### config.mk
export PLATFORM = asap7
export DESIGN_NAME = sipo_align_ctrl
export DESIGN_NICKNAME = d
export VERILOG_FILES = /design/src/rtl/sipo_align_ctrl.sv
export SDC_FILE = /design/constraint.sdc
export NUM_CORES = 1
export LEC_CHECK = 0
export ABC_CLOCK_PERIOD_IN_PS = 350
export BUFFER_PORTS_ARGS = -buffer_cell BUFx2_ASAP7_75t_R
export CAP_MARGIN = 10
export CORE_AREA = 1.5 1.5 8.8 7.6
export CORNER = TC
export DETAILED_ROUTE_END_ITERATION = 12
export DIE_AREA = 0 0 10.3 9.1
export PLACE_DENSITY = 0.67
export SYNTH_ARGS = -nofsm -noshare
export SYNTH_HDL_FRONTEND = slang
export SYNTH_SLANG_ARGS = --single-unit
### constraint.sdc
# times in ps, capacitances in fF
create_clock -name clk -period 350 [get_ports clk]
set_input_delay 35 -clock clk [delete_from_list [all_inputs] [get_ports clk]]
set_output_delay 35 -clock clk [all_outputs]
set_load 1 [all_outputs]
### src/rtl/sipo_align_ctrl.sv
// K28.5 word-alignment controller: hunts for the comma in the SIPO window, verifies the boundary, emits aligned words.
// Optional `SIPO_ALIGN_ERRCNT_EN adds a saturating misaligned-comma counter output err_cnt.
module sipo_align_ctrl #(
  parameter int unsigned LOCK_CNT = 3,
  parameter int unsigned LOSS_CNT = 4,
  parameter logic [9:0]  COMMA_N  = 10'b0011111010,
  parameter logic [9:0]  COMMA_P  = 10'b1100000101
) (
  input  logic       clk,
  input  logic       reset,
  input  logic       en,
  input  logic [9:0] window,
  output logic [9:0] word,
  output logic       word_valid,
  output logic       k_comma,
  output logic       locked,
`ifdef SIPO_ALIGN_ERRCNT_EN
  output logic [7:0] err_cnt,
`endif
  output logic [1:0] state
);

  localparam int unsigned WORD_W  = 10;
  localparam int unsigned PHASE_W = 4;
  localparam int unsigned GOOD_W  = $clog2(LOCK_CNT + 1);
  localparam int unsigned LOSS_W  = $clog2(LOSS_CNT + 1);
  localparam int unsigned ERR_W   = 8;

  typedef enum logic [1:0] {
    ST_HUNT    = 2'd0,
    ST_VERIFY  = 2'd1,
    ST_LOCKED  = 2'd2,
    ST_ILLEGAL = 2'd3
  } state_e;

  state_e              state_q, state_d;
  logic [PHASE_W-1:0]  phase_q, phase_d;
  logic [GOOD_W-1:0]   good_cnt_q, good_cnt_d;
  logic [LOSS_W-1:0]   loss_cnt_q, loss_cnt_d;
  logic [WORD_W-1:0]   word_q, word_d;
  logic                word_valid_q, word_valid_d;
  logic                k_comma_q, k_comma_d;
  logic                locked_q, locked_d;
  logic [ERR_W-1:0]    err_cnt_q, err_cnt_d;

  logic comma_c;
  logic boundary_c;

  assign comma_c    = (window == COMMA_N) || (window == COMMA_P);
  assign boundary_c = (phase_q == PHASE_W'(9));

  // Next-state, counters and output word capture
  always_comb begin
    state_d      = state_q;
    phase_d      = phase_q;
    good_cnt_d   = good_cnt_q;
    loss_cnt_d   = loss_cnt_q;
    word_d       = word_q;
    k_comma_d    = k_comma_q;
    word_valid_d = 1'b0;
    err_cnt_d    = err_cnt_q;

    if (state_q == ST_ILLEGAL) begin
      state_d    = ST_HUNT;
      good_cnt_d = '0;
      loss_cnt_d = '0;
    end else if (en) begin
      phase_d = boundary_c ? '0 : phase_q + PHASE_W'(1);
      unique case (state_q)
        ST_HUNT: begin
          if (comma_c) begin
            phase_d    = '0;
            good_cnt_d = GOOD_W'(1);
            loss_cnt_d = '0;
            state_d    = (LOCK_CNT <= 1) ? ST_LOCKED : ST_VERIFY;
          end
        end
        ST_VERIFY: begin
          if (comma_c && boundary_c) begin
            if (32'(good_cnt_q) + 32'd1 >= LOCK_CNT) begin
              good_cnt_d = GOOD_W'(LOCK_CNT);
              loss_cnt_d = '0;
              state_d    = ST_LOCKED;
            end else begin
              good_cnt_d = good_cnt_q + GOOD_W'(1);
            end
          end else if (comma_c) begin
            // Comma off the expected boundary: trust the newest one
            phase_d    = '0;
            good_cnt_d = GOOD_W'(1);
          end
        end
        ST_LOCKED: begin
          if (boundary_c) begin
            word_d       = window;
            k_comma_d    = comma_c;
            word_valid_d = 1'b1;
            if (comma_c) loss_cnt_d = '0;
          end else if (comma_c) begin
            if (err_cnt_q != {ERR_W{1'b1}}) err_cnt_d = err_cnt_q + ERR_W'(1);
            if (32'(loss_cnt_q) + 32'd1 >= LOSS_CNT) begin
              loss_cnt_d = LOSS_W'(LOSS_CNT);
              good_cnt_d = '0;
              state_d    = ST_HUNT;
            end else begin
              loss_cnt_d = loss_cnt_q + LOSS_W'(1);
            end
          end
        end
        default: state_d = ST_HUNT;
      endcase
    end

    locked_d = (state_d == ST_LOCKED);
  end

  always_ff @(posedge clk or posedge reset) begin
    if (reset) begin
      state_q      <= ST_HUNT;
      phase_q      <= '0;
      good_cnt_q   <= '0;
      loss_cnt_q   <= '0;
      word_q       <= '0;
      word_valid_q <= 1'b0;
      k_comma_q    <= 1'b0;
      locked_q     <= 1'b0;
      err_cnt_q    <= '0;
    end else begin
      state_q      <= state_d;
      phase_q      <= phase_d;
      good_cnt_q   <= good_cnt_d;
      loss_cnt_q   <= loss_cnt_d;
      word_q       <= word_d;
      word_valid_q <= word_valid_d;
      k_comma_q    <= k_comma_d;
      locked_q     <= locked_d;
      err_cnt_q    <= err_cnt_d;
    end
  end

  assign word       = word_q;
  assign word_valid = word_valid_q;
  assign k_comma    = k_comma_q;
  assign locked     = locked_q;
  assign state      = state_q;

`ifdef SIPO_ALIGN_ERRCNT_EN
  assign err_cnt = err_cnt_q;
`else
  logic unused_err_c;
  assign unused_err_c = ^err_cnt_q;
`endif

endmodule
=== After elaboration in Yosys (flattened, before gate mapping) ===
Cells that the tools add are included.

* Bitwise operators: 1
* Reductions and logical operators: 9
* Eq/ne operators: 13
* Muxes and demuxes: 35
* Order comparisons: 2
* Add/sub/neg operators: 5

{| class="wikitable"
|+ Operator list
! kind !! count
|-
| two-way mux 2 bit || 16
|-
| two-way mux 3 bit || 8
|-
| inequality test 3 bit (second input constant) || 5
|-
| two-way mux 4 bit || 3
|-
| one-hot mux 2 bit (3 select lines) || 2
|-
| == test 10 bit (second input constant) || 1
|-
| == test 10 x 8 -> 1 bit (second input constant) || 1
|-
| AND reduction 5 bit || 2
|-
| one-hot mux 3 bit (3 select lines) || 1
|-
| one-hot mux 4 bit (2 select lines) || 1
|-
| == test 2 bit (second input constant) || 3
|-
| adder 3 x 1 -> 4 bit (second input constant) || 1
|-
| adder 4 x 1 -> 4 bit (second input constant) || 1
|-
| == test 4 bit (second input constant) || 1
|-
| greater-or-equal comparator 4 x 3 -> 1 bit (second input constant) || 1
|-
| two-way mux 1 bit || 4
|-
| inequality test 4 bit (second input constant) || 1
|-
| AND reduction 4 bit || 1
|-
| nonzero test 4 bit || 1
|-
| adder 2 x 1 -> 3 bit (second input constant) || 1
|-
| adder 3 x 1 -> 3 bit (second input constant) || 1
|-
| greater-or-equal comparator 3 x 2 -> 1 bit (second input constant) || 1
|-
| adder 2 x 1 -> 2 bit (second input constant) || 1
|-
| == test 2 x 1 -> 1 bit (second input constant) || 1
|-
| 6 further kinds || 6
|}

* Output and inout port bits: 15
* Flip-flop bits (word level): 24
* Word-level logic and storage cells: 73
* Input bits: 13

=== Longest topological paths before layout ===
Gate-level depths: netlist of the first run.

* Depth after elaboration: 9
* Gate-level depth with buffers: 7
* Gate-level depth less buffers: 6

=== Worst setup path after synthesis of the first run ===
Ideal clock, no wire load.

* Path type: reg2reg
* Start: register phase_q[0]
* End: register good_cnt_q[0]
* Path buffers: 0
* Data arrival time: 240.6 ps
* Data required time: 321.8 ps
* Cell stages (with the launch flop): 7
* Setup slack: 81.2 ps
* Cells stage by stage: DFFASRHQNx1 -> INVx1 -> AND4x1 -> NOR2x1 -> AND3x1 -> OR3x1 -> AOI22x1

* Longest elaborated chain between the ends: 6

{| class="wikitable"
|+ RTL lines
! what !! RTL line !! text
|-
| start: declaration || 37 || <nowiki>logic [PHASE_W-1:0] phase_q, phase_d;</nowiki>
|-
| start signal: assignment || 130 || <nowiki>phase_q <= phase_d;</nowiki>
|-
| == test 4 bit (*) || 50 || <nowiki>assign boundary_c = (phase_q == PHASE_W'(9));</nowiki>
|-
| logical AND 1 bit || 79 || <nowiki>if (comma_c && boundary_c) begin</nowiki>
|-
| two-way mux 2 bit || 79 ||
|-
| one-hot mux 2 bit (3 select lines) || 69 || <nowiki>unique case (state_q)</nowiki>
|-
| two-way mux 2 bit || 67 || <nowiki>end else if (en) begin</nowiki>
|-
| two-way mux 2 bit || 63 || <nowiki>if (state_q == ST_ILLEGAL) begin</nowiki>
|-
| end signal: assignment || 131 || <nowiki>good_cnt_q <= good_cnt_d;</nowiki>
|-
| end: declaration || 38 || <nowiki>logic [GOOD_W-1:0] good_cnt_q, good_cnt_d;</nowiki>
|}

Every way passes the cells marked *; elsewhere a longest branch is shown, timed or not. The select of a mux whose other input is x is not followed.
A chain may end at the register's enable or synchronous reset.

=== Worst setup path in the final report of the first run ===
* Start: register phase_q[0]
* End: register k_comma_q, in the netlist k_comma

* Longest elaborated chain between the ends: 2

{| class="wikitable"
|+ RTL lines
! what !! RTL line !! text
|-
| == test 4 bit || 50 ||
|-
| AND reduction 4 bit (no source line) || -- ||
|-
| end signal: assignment || 135 || <nowiki>k_comma_q <= k_comma_d;</nowiki>
|-
| end: declaration || 42 || <nowiki>logic k_comma_q, k_comma_d;</nowiki>
|}

Every way passes these cells.

==> results of run 1 <==
power by group:
part / switching [mW] / leakage, nW / internal [mW]
Clock: 0.0238 / 0.512 / 0.0208
Combinational: 0.0565 / 11.3 / 0.0734
Sequential: 0.0148 / 4.18 / 0.114
Total: 0.0951 / 16.0 / 0.208
critical path, cell delays in order (launching register included):
cell	delay, ps
DFFASRHQNx1	80
INVx1	23
AND4x1	27
BUFx3	30
NAND2x1	52
OA21x2	39
layout make-up:
class                   instances  area (um2)  share of cell area [%]
tie cells                      23       1.006                   4.291
multi-input cells              78       8.019                   34.20
repair buffers                 38       2.799                   11.94
inverters                      27       1.196                   5.100
clock buffers                   4      0.4228                   1.803
flip-flops and latches         23       8.719                   37.19
well taps                      44       1.283                   5.473
metrics by stage:
step | instance area [um2] | instances | total power, mW | hold slack [ps] | utilization (%)
final | 23.44 | 237 | 0.3030 | 5.080 | 54.55
after global routing | 23.44 | 237 | 0.3152 | 1.109 | 54.55
after CTS | 22.79 | 228 | 0.3028 | 0.1473 | 53.02
after detailed placement | 22.37 | 224 | 0.2594 | 57.36 | 52.04
after global placement | 22.37 | 224 | 0.2575 | 57.12 | 52.04
after floorplan | 19.54 | 158 | 0.2239 | 45.67 | -
how the worst max path moves through the flow:
stage                                      start                   endpoint  cells after the start
final                     phase_q[0]$_DFFE_PP0P_        k_comma$_DFFE_PP0P_                      5
after global routing          state[0]$_DFF_PP0_        k_comma$_DFFE_PP0P_                      3
after CTS                     state[0]$_DFF_PP0_        k_comma$_DFFE_PP0P_                      3
after detailed placement               window[7]  good_cnt_q[1]$_DFFE_PP0P_                      7
after global placement                 window[7]  good_cnt_q[1]$_DFFE_PP0P_                      7
after floorplan           phase_q[0]$_DFFE_PP0P_  good_cnt_q[0]$_DFFE_PP0P_                      6
synthesized netlist by cell type (all sizes together), types with 2 or more instances:
| cell type | instances | share of area [%] |
|---|---|---|
| AND2 | 3 | 1.4 |
| AND3 | 4 | 1.9 |
| AND4 | 5 | 2.7 |
| AO21 | 18 | 8.5 |
| AOI21 | 2 | 1.3 |
| BUF | 7 | 3.2 |
| DFFASRHQN | 23 | 47 |
| INV | 27 | 6.4 |
| NAND2 | 4 | 2.2 |
| NOR2 | 6 | 2.8 |
| OA21 | 16 | 8.8 |
| OA211 | 2 | 1.3 |
| OAI21 | 4 | 2.5 |
| OR3 | 3 | 1.4 |
| OR4 | 2 | 1.1 |
| XNOR2 | 2 | 1.7 |
cell families after synthesis:
| group | count (synthesis) |
|---|---|
| AOI/OAI and AO/OA | 46 |
| xor gates and xnor gates | 2 |
| buffers and inverters | 34 |
| DFF | 23 |
| other | 1 |
| and+or+nand+nor | 30 |
flip-flops by register name, summed over array words and instances, names as in the netlist:
signal and flops:
word 10, state 1, word_valid 1, good_cnt_q 2, phase_q 4, k_comma 1
locked 1, loss_cnt_q 3
metal layers:
metal	track usage (%)	wire length, um	vias up
M1	-	-	544
M2	11.30	146	774
M3	9.479	179	77
M4	1.509	27	22
M5	2.198	19	0
M6	0	0	0
M7	0	0	-
==> metrics.yaml, run 1 <==
run_status:
  result_of_the_run: "finished, final reports clean"
timing:
  slew_headroom_pct: 37.84
  post-route-period-util_pct: 77.15
  final-setup-viol-count: 0
  fmax_mhz: 3703
  final.setup.worst_slack_ps: 79.98
  post-route-min-period_ps: 270.0
  worst_clock_skew_ps: 4.589
  worst_max_slew_pin_slew_ps: 198.9
  slew_violations: 0
  finalHoldViolCount: 0
  grt_setup_unrepaired: "false"
  fin_tns_setup_ps: 0
clock_network:
  cts_hold_buf: 0
  worstSkewPairLatency_ps: 49
  clock_transition_at_the_registers_of_the_reported_paths_ps: 40
  cts_max_path_buffers: 2
  cts_htree_levels: 1
  cts_post_setup_buffers_inserted: 0
  cts_tree: "done"
  clock_sinks: 23
  clock_tree.root_cell: "BUFx2"
  cts-buffers-inserted: 3
  post_cts.resized_instances: 0
placement:
  dp.final_hpwl_um: 276.7
  numPortBuffers: 27
  dpl_worst_slack_ps: 85.66
  place.gp.congestion: 0.5150
setup_path:
  worst_r2r_endpoint: "k_comma$_DFFE_PP0P_"
  crit-reg2reg-launch: "phase_q[0]$_DFFE_PP0P_"
  worst_r2r_path_depth: 5
  path_max_fanout: 14
  worst-r2r-setup-slack_ps: 80
  critPathKind: "register to register"
  timing.critical_path.required_ps: 384
  arrival_time_worst_endpoint_ps: 304
  crit_path_start_kind: "register"
  setup.worst_path.end_class: "register"
yosys:
  synth.lib_cells_used.distinct: 28
  synth_compound_gate_area_share_pct: 25.51
  postSynth.asyncResetShare_pct: 100.0
  synth_simple_gate_area_share_pct: 15.93
  synthesized_area_fraction_occupied_by_adder_cells_pct: 0
  syn-mean-instance-area_um2: 0.1366
  synth-xor-area-share_pct: 1.727
  post_synth_design_cell_area_um2: 18.58
  seq_area_frac_synth_pct: 46.94
  synthesis.instances: 136
  combinational_family_with_the_most_area_after_synthesis: "compound AO/OA/AOI/OAI gates"
  ys_ff_latch: 23
  synth.yosys.warnings: 1
  yosys_most_used_dff: "DFFASRHQNx1"
hold_path:
  min_delay_path_depth: 2
  worst_hold_path.endpoint: "word[0]$_DFFE_PP0P_"
  hold_path.class: "input port to register"
  hold_path.startpoint: "window[0]"
floorplanning:
  initial_core_util_pct: 43.22
  core_region_area_um2: 42.98
  chipWidth_um: 10.30
  floorplan.die_area_um2: 93.73
  fp.dieH_um: 9.100
  floorplan.rows: 22
  i_o_pin_count: 28
flow_run:
  cap_viol_max_count: 0
drt:
  dr_total_vias: 1417
  route.detailed.vias_per_inst: 5.979
  drt_iter0_drc: 71
  drt_pre_antenna_iters: 2
  finalWirelength_um: 372
  routed_wire_length_per_instance_um: 1.570
  detail_route.drc_violations: 0
  antenna_violating_nets_post_route: 0
cells_and_area:
  most_frequent_standard_cell_in_the_layout_excluding_fill_and_tap_cells: "BUFx2"
  antenna_cells: 0
  most-common-layout-cells: "39 x BUFx2, 26 x INVx1, 23 x DFFASRHQNx1, 23 x TIEHIx1, 18 x AO21x1"
  n_fill_cell: 245
  drive_above_1_share_pct: 35.75
  flow.area_growth_from_synthesis_pct: 26.22
  num-nets-final: 207
global_routing:
  globalRoute.totalOverflow: 0
  first_global_vias: 1308
  wire_length_of_the_first_global_routing_pass_um: 606
  maximum_number_of_pins_on_one_net_before_global_route_repair: 24
  groute.usage.overall_pct: 5.005
power_and_ir_drop:
  powerDensity_nw_per_um2: 12920
  total_leakage_power_nw: 15.97
  max-vdd-ir-drop_mv: 3.484
(Power assumes the default switching activity.)
==> run 2, diff against run 1 <==
--- a/config.mk
+++ b/config.mk
@@ -5,7 +5,7 @@
 export SDC_FILE = /design/constraint.sdc
 export NUM_CORES = 1
 export LEC_CHECK = 0
-export ABC_CLOCK_PERIOD_IN_PS = 350
+export ABC_CLOCK_PERIOD_IN_PS = 260
 export BUFFER_PORTS_ARGS = -buffer_cell BUFx2_ASAP7_75t_R
 export CAP_MARGIN = 10
 export CORE_AREA = 1.5 1.5 8.8 7.6
==> constraint.sdc (replaced) <==
# times in ps, capacitances in fF
create_clock -name clk -period 260 [get_ports clk]
set_input_delay 26 -clock clk [delete_from_list [all_inputs] [get_ports clk]]
set_output_delay 26 -clock clk [all_outputs]
set_load 1 [all_outputs]
==> run 2 against run 1 <==
Final cell count rose by 1.7%. Clock power rose by 4%. Core utilization rose by 0.51 points. Sequential cell count did not move. Critical path depth rose by 1. Clock skew barely moved. Non-clock buffer count rose by 4. Routed wire length fell by 1.3%. Setup slack got worse by 71 ps. Total power rose by 31%. Die area did not move. Register-to-register slack got worse by 71 ps. Largest cell class unchanged.
==> metrics.yaml, run 2 (synthesis gave the netlist of run 1 again) <==
run_status:
  result_of_the_run: "finished, final reports clean"
drt:
  drt_iter0_drc: 50  # -30%
  antenna_violating_nets_post_route: 0  # unchanged
  dr_total_vias: 1414  # -0.21%
  drt_pre_antenna_iters: 2  # unchanged
  detail_route.drc_violations: 0  # unchanged
  route.detailed.vias_per_inst: 5.867  # -1.9%
  routed_wire_length_per_instance_um: 1.523  # -3.0%
  finalWirelength_um: 367  # -1.3%
timing:
  post-route-min-period_ps: 251.1  # -18.88 ps
  grt_setup_unrepaired: "false"
  finalHoldViolCount: 0  # unchanged
  post-route-period-util_pct: 96.59  # +19 points
  slew_headroom_pct: 40.81  # +3.0 points
  fin_tns_setup_ps: 0  # unchanged
  final.setup.worst_slack_ps: 8.863  # -71.12 ps
  worst_max_slew_pin_slew_ps: 189.4  # -9.513 ps
  fmax_mhz: 3982  # +7.5%
  worst_clock_skew_ps: 4.567  # -0.02208 ps
  slew_violations: 0  # unchanged
  final-setup-viol-count: 0  # unchanged
clock_network:
  clock_sinks: 23  # unchanged
  cts_htree_levels: 1  # unchanged
  cts_post_setup_buffers_inserted: 0  # unchanged
  clock_tree.root_cell: "BUFx2"
  cts-buffers-inserted: 3  # unchanged
  worstSkewPairLatency_ps: 48  # about the same
  cts_tree: "done"
  cts_max_path_buffers: 2  # unchanged
  clock_transition_at_the_registers_of_the_reported_paths_ps: 38  # -2 ps
floorplanning:
  i_o_pin_count: 28  # unchanged
  floorplan.rows: 22  # unchanged
  initial_core_util_pct: 43.22  # unchanged
  fp.dieH_um: 9.100  # unchanged
  floorplan.die_area_um2: 93.73  # unchanged
  chipWidth_um: 10.30  # unchanged
  core_region_area_um2: 42.98  # unchanged
power_and_ir_drop:
  cellInternalPower_uw: 269.5  # +30%
  max-vdd-ir-drop_mv: 3.498  # +0.40%
  seq_power_share_pct: 43.4  # +1.0 points
  total_leakage_power_nw: 16.15  # +1.1%
  totalPowerFinal_uw: 396.1  # +31%
  pwr-share-clk_pct: 11.8  # -2.9 points
  power_switching_share_pct: 31.98  # +0.59 points
  share_comb_of_total_power_pct: 44.8  # +1.9 points
  powerDensity_nw_per_um2: 16740  # +30%
  switchingPower_uw: 126.7  # +33%
cells_and_area:
  num-nets-final: 211  # +1.9%
  most_frequent_standard_cell_in_the_layout_excluding_fill_and_tap_cells: "BUFx2"
  most-common-layout-cells: "41 x BUFx2, 26 x INVx1, 23 x DFFASRHQNx1, 23 x TIEHIx1, 18 x AO21x1"
  final_util_pct: 55.05  # +0.51 points
  antenna_cells: 0  # unchanged
  drive_above_1_share_pct: 37.56  # +1.8 points
  area.sequential_um2: 8.719  # unchanged
  finish.instance_area_um2: 23.66  # +0.93%
  largest_register_ffs: 10  # unchanged
  total_area_of_multi_input_combinational_cells_um2: 8.034  # +0.18%
  n_fill_cell: 251  # +2.4%
  flow.area_growth_from_synthesis_pct: 27.39
setup_path:
  arrival_time_worst_endpoint_ps: 295  # -9 ps
  timing.critical_path.required_ps: 304  # -80 ps
  critPathKind: "register to register"
  setup.worst_path.end_class: "register"
  path_max_fanout: 14  # unchanged
  crit_path_start_kind: "register"
global_routing:
  maximum_number_of_pins_on_one_net_before_global_route_repair: 24  # unchanged
  wire_length_of_the_first_global_routing_pass_um: 590  # -2.6%
  groute.usage.overall_pct: 4.913  # -0.091 points
  first_global_vias: 1345  # +2.8%
  globalRoute.totalOverflow: 0  # unchanged
placement:
  numPortBuffers: 27  # unchanged
  dpl_worst_slack_ps: 6.766  # -78.89 ps
  dpl_cell_area_um2: 22.64  # +1.2%
  place.gp.congestion: 0.5340  # +3.7%
  dp.final_hpwl_um: 278.9  # +0.80%
hold_path:
  hold_path.class: "input port to register"
flow_run:
  cap_viol_max_count: 0  # unchanged
run 2: cell count changes in the layout (fill, tap and decap cells not counted), sizes merged:
cell,before,now
BUF,42,46
run 2: metal layers:
metal	track usage (%)	vias to the layer above	routed length (um)
M6	0	0	0
M2	9.825	762	139
M5	2.011	0	20
M7	0	-	0
M4	1.844	23	24
M1	-	552	-
M3	10.28	77	183
run 2: final cells by class:
type                            instances  area share, %
Sequential cell                        23          36.85
Multi-Input combinational cell         78          33.95
Timing Repair Buffer                   42          13.25
Tap cell                               44          5.422
Inverter                               27          5.052
Tie cell                               23          4.251
Clock buffer                            4          1.232
run 2: worst paths after layout:
path / end / depth (start not counted) / slack [ps] / startpoint
setup reg to reg: good_cnt_q[0]$_DFFE_PP0P_ / 6 / 9 / phase_q[3]$_DFFE_PP0P_
min in group asynchronous: phase_q[3]$_DFFE_PP0P_ / 2 / 17 / reset
setup / recovery: good_cnt_q[0]$_DFFE_PP0P_ / 6 / 9 / phase_q[3]$_DFFE_PP0P_
hold / removal: word[1]$_DFFE_PP0P_ / 3 / 11 / window[1]
max in group asynchronous: good_cnt_q[0]$_DFFE_PP0P_ / 2 / 207 / reset
hold reg to reg: loss_cnt_q[2]$_DFFE_PP0P_ / 1 / 54 / loss_cnt_q[2]$_DFFE_PP0P_
run 2: worst max-delay path, cell delays in order (launching register included):
cell         delay [ps]
DFFASRHQNx1          77
INVx1                14
AND4x2               40
BUFx3                33
AND5x1               45
AO21x1               23
AOI22x1              14
run 2: power groups by stage:
stage | Sequential [mW] | Clock, mW | Combinational [mW]
6_report | 0.172 | 0.0466 | 0.178
3_3_place_gp | 0.175 | 0 | 0.174
5_1_grt | 0.174 | 0.0496 | 0.188
3_5_place_dp | 0.176 | 0 | 0.176
4_1_cts | 0.172 | 0.0479 | 0.179
2_1_floorplan | 0.173 | 0 | 0.128
run 2: through the flow:
| stage | cells | hold WS (ps) |
|---|---|---|
| floorplan | 158 | 36.67 |
| global placement | 227 | 55.06 |
| detailed placement | 227 | 55.42 |
| CTS | 241 | 10.43 |
| global route | 241 | 10.08 |
| finish | 241 | 10.95 |
run 2: what timing repair did:
item | in CTS | in global routing
endpoints found under the setup margin | 0 | 0
endpoints found under the hold margin | 10 | 0
gates resized for setup | 0 | 0
hold buffers | 10 | 0
==> run 3, diff against run 2 <==
==> config.mk (replaced) <==
export PLATFORM = asap7
export DESIGN_NAME = sipo_align_ctrl
export DESIGN_NICKNAME = d
export VERILOG_FILES = /design/src/rtl/sipo_align_ctrl.sv
export SDC_FILE = /design/constraint.sdc
export NUM_CORES = 1
export LEC_CHECK = 0
export ABC_AREA = 1
export ABC_CLOCK_PERIOD_IN_PS = 260
export BUFFER_PORTS_ARGS = -buffer_cell BUFx2_ASAP7_75t_R
export CAP_MARGIN = 20
export CORE_AREA = 1.5 1.5 9.8 8.3
export CORNER = TC
export DETAILED_ROUTE_END_ITERATION = 12
export DIE_AREA = 0 0 11.3 9.8
export PLACE_DENSITY = 0.66
export SYNTH_ARGS = -nofsm -noshare
export SYNTH_HDL_FRONTEND = slang
export SYNTH_SLANG_ARGS = --single-unit
==> run 3 against run 2 <==
Highest routed layer unchanged. Largest cell class is now multi-input combinational cells. Critical path depth rose by 3. Area after synthesis rose by 28%. Die area rose by 18%.
==> metrics.yaml, run 3 <==
floorplanning:
  i_o_pin_count: 28  # unchanged
  floorplan.rows: 24  # +9.1%
  fp.dieH_um: 9.800  # +7.7%
  floorplan.die_area_um2: 110.7  # +18%
  initial_core_util_pct: 44.39  # +1.2 points
  chipWidth_um: 11.30  # +9.7%
  core_region_area_um2: 53.54  # +25%
setup_path:
  path_max_fanout: 4  # -10
  critical_path.startpoint: "state[0]$_DFF_PP0_"
  worst_r2r_path_depth: 9  # +3
  arrival_time_worst_endpoint_ps: 282  # -14 ps
  crit_path_start_kind: "register"
  worst-r2r-setup-slack_ps: 10  # about the same
  timing.critical_path.required_ps: 292  # -12 ps
  crit-reg2reg-launch: "state[0]$_DFF_PP0_"
  worst_r2r_endpoint: "loss_cnt_q[0]$_DFFE_PP0P_"
  endpoint: "loss_cnt_q[0]$_DFFE_PP0P_"
  setup.worst_path.end_class: "register"
  critPathKind: "register to register"
timing:
  final.setup.worst_slack_ps: 9.994  # +1.131 ps
  finalHoldViolCount: 0  # unchanged
  post-route-min-period_ps: 250.0  # -1.131 ps
  worst_max_slew_pin_slew_ps: 197.7  # +8.298 ps
  grt_setup_unrepaired: "false"
  fmax_mhz: 4000  # +0.45%
  fin_tns_setup_ps: 0  # unchanged
  post-route-period-util_pct: 96.16  # -0.43 points
  worst_clock_skew_ps: 4.454  # -0.1130 ps
  slew_violations: 0  # unchanged
  final-setup-viol-count: 0  # unchanged
  slew_headroom_pct: 38.22  # -2.6 points
drt:
  antenna_violating_nets_post_route: 0  # unchanged
  routed_wire_length_per_instance_um: 1.328  # -13%
  drt_iter0_drc: 15  # -70%
  drt_pre_antenna_iters: 2  # unchanged
  route.detailed.vias_per_inst: 5.470  # -6.8%
  dr_total_vias: 1652  # +17%
  finalWirelength_um: 401  # +9.3%
  detail_route.drc_violations: 0  # unchanged
clock_network:
  clock_sinks: 23  # unchanged
  clock_tree.root_cell: "BUFx2"
  cts_max_path_buffers: 2  # unchanged
  cts_tree: "done"
  clock_transition_at_the_registers_of_the_reported_paths_ps: 40  # +2 ps
  cts-buffers-inserted: 3  # unchanged
  cts_htree_levels: 1  # unchanged
  worstSkewPairLatency_ps: 49  # about the same
  post_cts.resized_instances: 0  # unchanged
hold_path:
  hold_path.class: "input port to register"
  min_delay_path_depth: 3  # unchanged
cells_and_area:
  flow.area_growth_from_synthesis_pct: 23.50
  largest_register_ffs: 10  # unchanged
  most_frequent_standard_cell_in_the_layout_excluding_fill_and_tap_cells: "BUFx2"
  antenna_cells: 0  # unchanged
  num-nets-final: 268  # +27%
  drive_above_1_share_pct: 31.10  # -6.5 points
  n_fill_cell: 292  # +16%
  most-common-layout-cells: "42 x BUFx2, 32 x INVx1, 27 x NOR2x1"
yosys:
  syn-mean-instance-area_um2: 0.1285  # -5.9%
  synth.lib_cells_used.distinct: 25  # -11%
  synth.largest_area_cell: "DFFASRHQNx1"
  seq_area_frac_synth_pct: 36.69  # -10 points
  ys_ff_latch: 23  # unchanged
  post_synth_design_cell_area_um2: 23.77  # +28%
  yosys.area.top_type_share_pct: 36.69  # -10 points
  synth.yosys.warnings: 1  # unchanged
  synth_commonest_cells: "32 x INVx1, 27 x NOR2x1, 23 x DFFASRHQNx1"
  ys_top_cells_by_area: "DFFASRHQNx1 37%, NOR2x1 9.9%, OAI21x1 8.3%, NAND2x1 7.4%, INVx1 5.9%"
  most_numerous_cell_in_the_yosys_netlist: "INVx1"
  synthesis.instances: 185  # +36%
  yosys_most_used_dff: "DFFASRHQNx1"
  postSynth.asyncResetShare_pct: 100.0  # unchanged
power_and_ir_drop:
  pwr-share-clk_pct: 18.5  # +6.7 points
  max-vdd-ir-drop_mv: 2.374  # -32%
  switchingPower_uw: 95.88  # -24%
  power_switching_share_pct: 37.28  # +5.3 points
  total_leakage_power_nw: 22.76  # +41%
  share_comb_of_total_power_pct: 37.8  # -7.0 points
  powerDensity_nw_per_um2: 8763  # -48%
  cellInternalPower_uw: 161.3  # -40%
  seq_power_share_pct: 43.7  # +0.3 points
global_routing:
  groute.usage.overall_pct: 4.736  # -0.18 points
  first_global_vias: 1520  # +13%
  wire_length_of_the_first_global_routing_pass_um: 694  # +18%
  maximum_number_of_pins_on_one_net_before_global_route_repair: 24  # unchanged
  globalRoute.totalOverflow: 0  # unchanged
placement:
  dpl_worst_slack_ps: 12.99  # +6.228 ps
  numPortBuffers: 27  # unchanged
  dp.final_hpwl_um: 321.4  # +15%
  place.gp.congestion: 0.5268  # -1.3%
flow_run:
  cap_viol_max_count: 0  # unchanged
run_status:
  result_of_the_run: "finished, final reports clean"
## run 3: cells by family after synthesis
family | synth area share [%]
AOI/OAI and AO/OA | 20.25
buffers and inverters | 11.17
other | 0.1840
and+or+nand+nor | 31.04
xor gates and xnor gates | 0.6748
DFF | 36.69
## run 3: layout make-up
| type | count | area [um2] | area share (%) |
|---|---|---|---|
| multi-input cells | 117 | 12.35 | 42.08 |
| flip-flops and latches | 23 | 8.719 | 29.71 |
| repair buffers | 48 | 3.703 | 12.62 |
| inverters | 39 | 1.881 | 6.408 |
| well taps | 48 | 1.400 | 4.769 |
| tie cells | 23 | 1.006 | 3.428 |
| clock buffers | 4 | 0.2916 | 0.9935 |
## run 3: stage by stage
stage          area (um2)  cells  utilization (%)  hold slack, ps  total power [mW]
2_1_floorplan       24.73    207                -           31.87            0.1882
3_3_place_gp        28.26    287            52.78           54.66            0.2105
3_5_place_dp        28.26    287            52.78           55.29            0.2106
4_1_cts             29.35    302            54.82           7.859            0.2601
5_1_grt             29.35    302            54.82           7.758            0.2671
6_report            29.35    302            54.82           10.90            0.2572
## run 3: worst max-delay path, stage by stage (launching register included)
cell and delay, ps:
DFFASRHQNx1 88, INVx4 17, NOR2x2 15, INVx4 15, NOR2x2 19, INVx2 12, OAI21x1 23, INVx3 15
NAND2x2 13, OAI21x1 16
## run 3: repair_timing
| item | in CTS | in global routing |
|---|---|---|
| hold buffers | 11 | 0 |
| setup buffers | 0 | 0 |
| endpoints found under the hold margin | 11 | 0 |
## run 3: power groups by stage
stage | registers [mW] | clock network [mW] | logic, mW
6_report | 0.112 | 0.0476 | 0.0973
5_1_grt | 0.113 | 0.0515 | 0.102
4_1_cts | 0.112 | 0.0499 | 0.0979
3_5_place_dp | 0.116 | 0 | 0.0949
3_3_place_gp | 0.116 | 0 | 0.0947
2_1_floorplan | 0.116 | 0 | 0.0726
## run 3: worst min-delay path by stage
stage / start / endpoint / slack, ps
6_report: window[7] / word[7]$_DFFE_PP0P_ / 11
5_1_grt: window[9] / word[9]$_DFFE_PP0P_ / 8
4_1_cts: window[9] / word[9]$_DFFE_PP0P_ / 8
3_5_place_dp: window[7] / word[7]$_DFFE_PP0P_ / 55
3_3_place_gp: window[9] / word[9]$_DFFE_PP0P_ / 55
2_1_floorplan: en / state[0]$_DFF_PP0_ / 32
## run 3: layer usage
metal / vias up / part of all wire [%] / GRT usage [%] / wire length [um]
M7: - / 0 / 0 / 0
M6: 0 / 0 / 0 / 0
M5: 0 / 3.7 / 1.302 / 15
M4: 18 / 7.7 / 2.069 / 31
M3: 65 / 47 / 8.781 / 187
M2: 890 / 41 / 10.99 / 166
M1: 679 / - / - / -
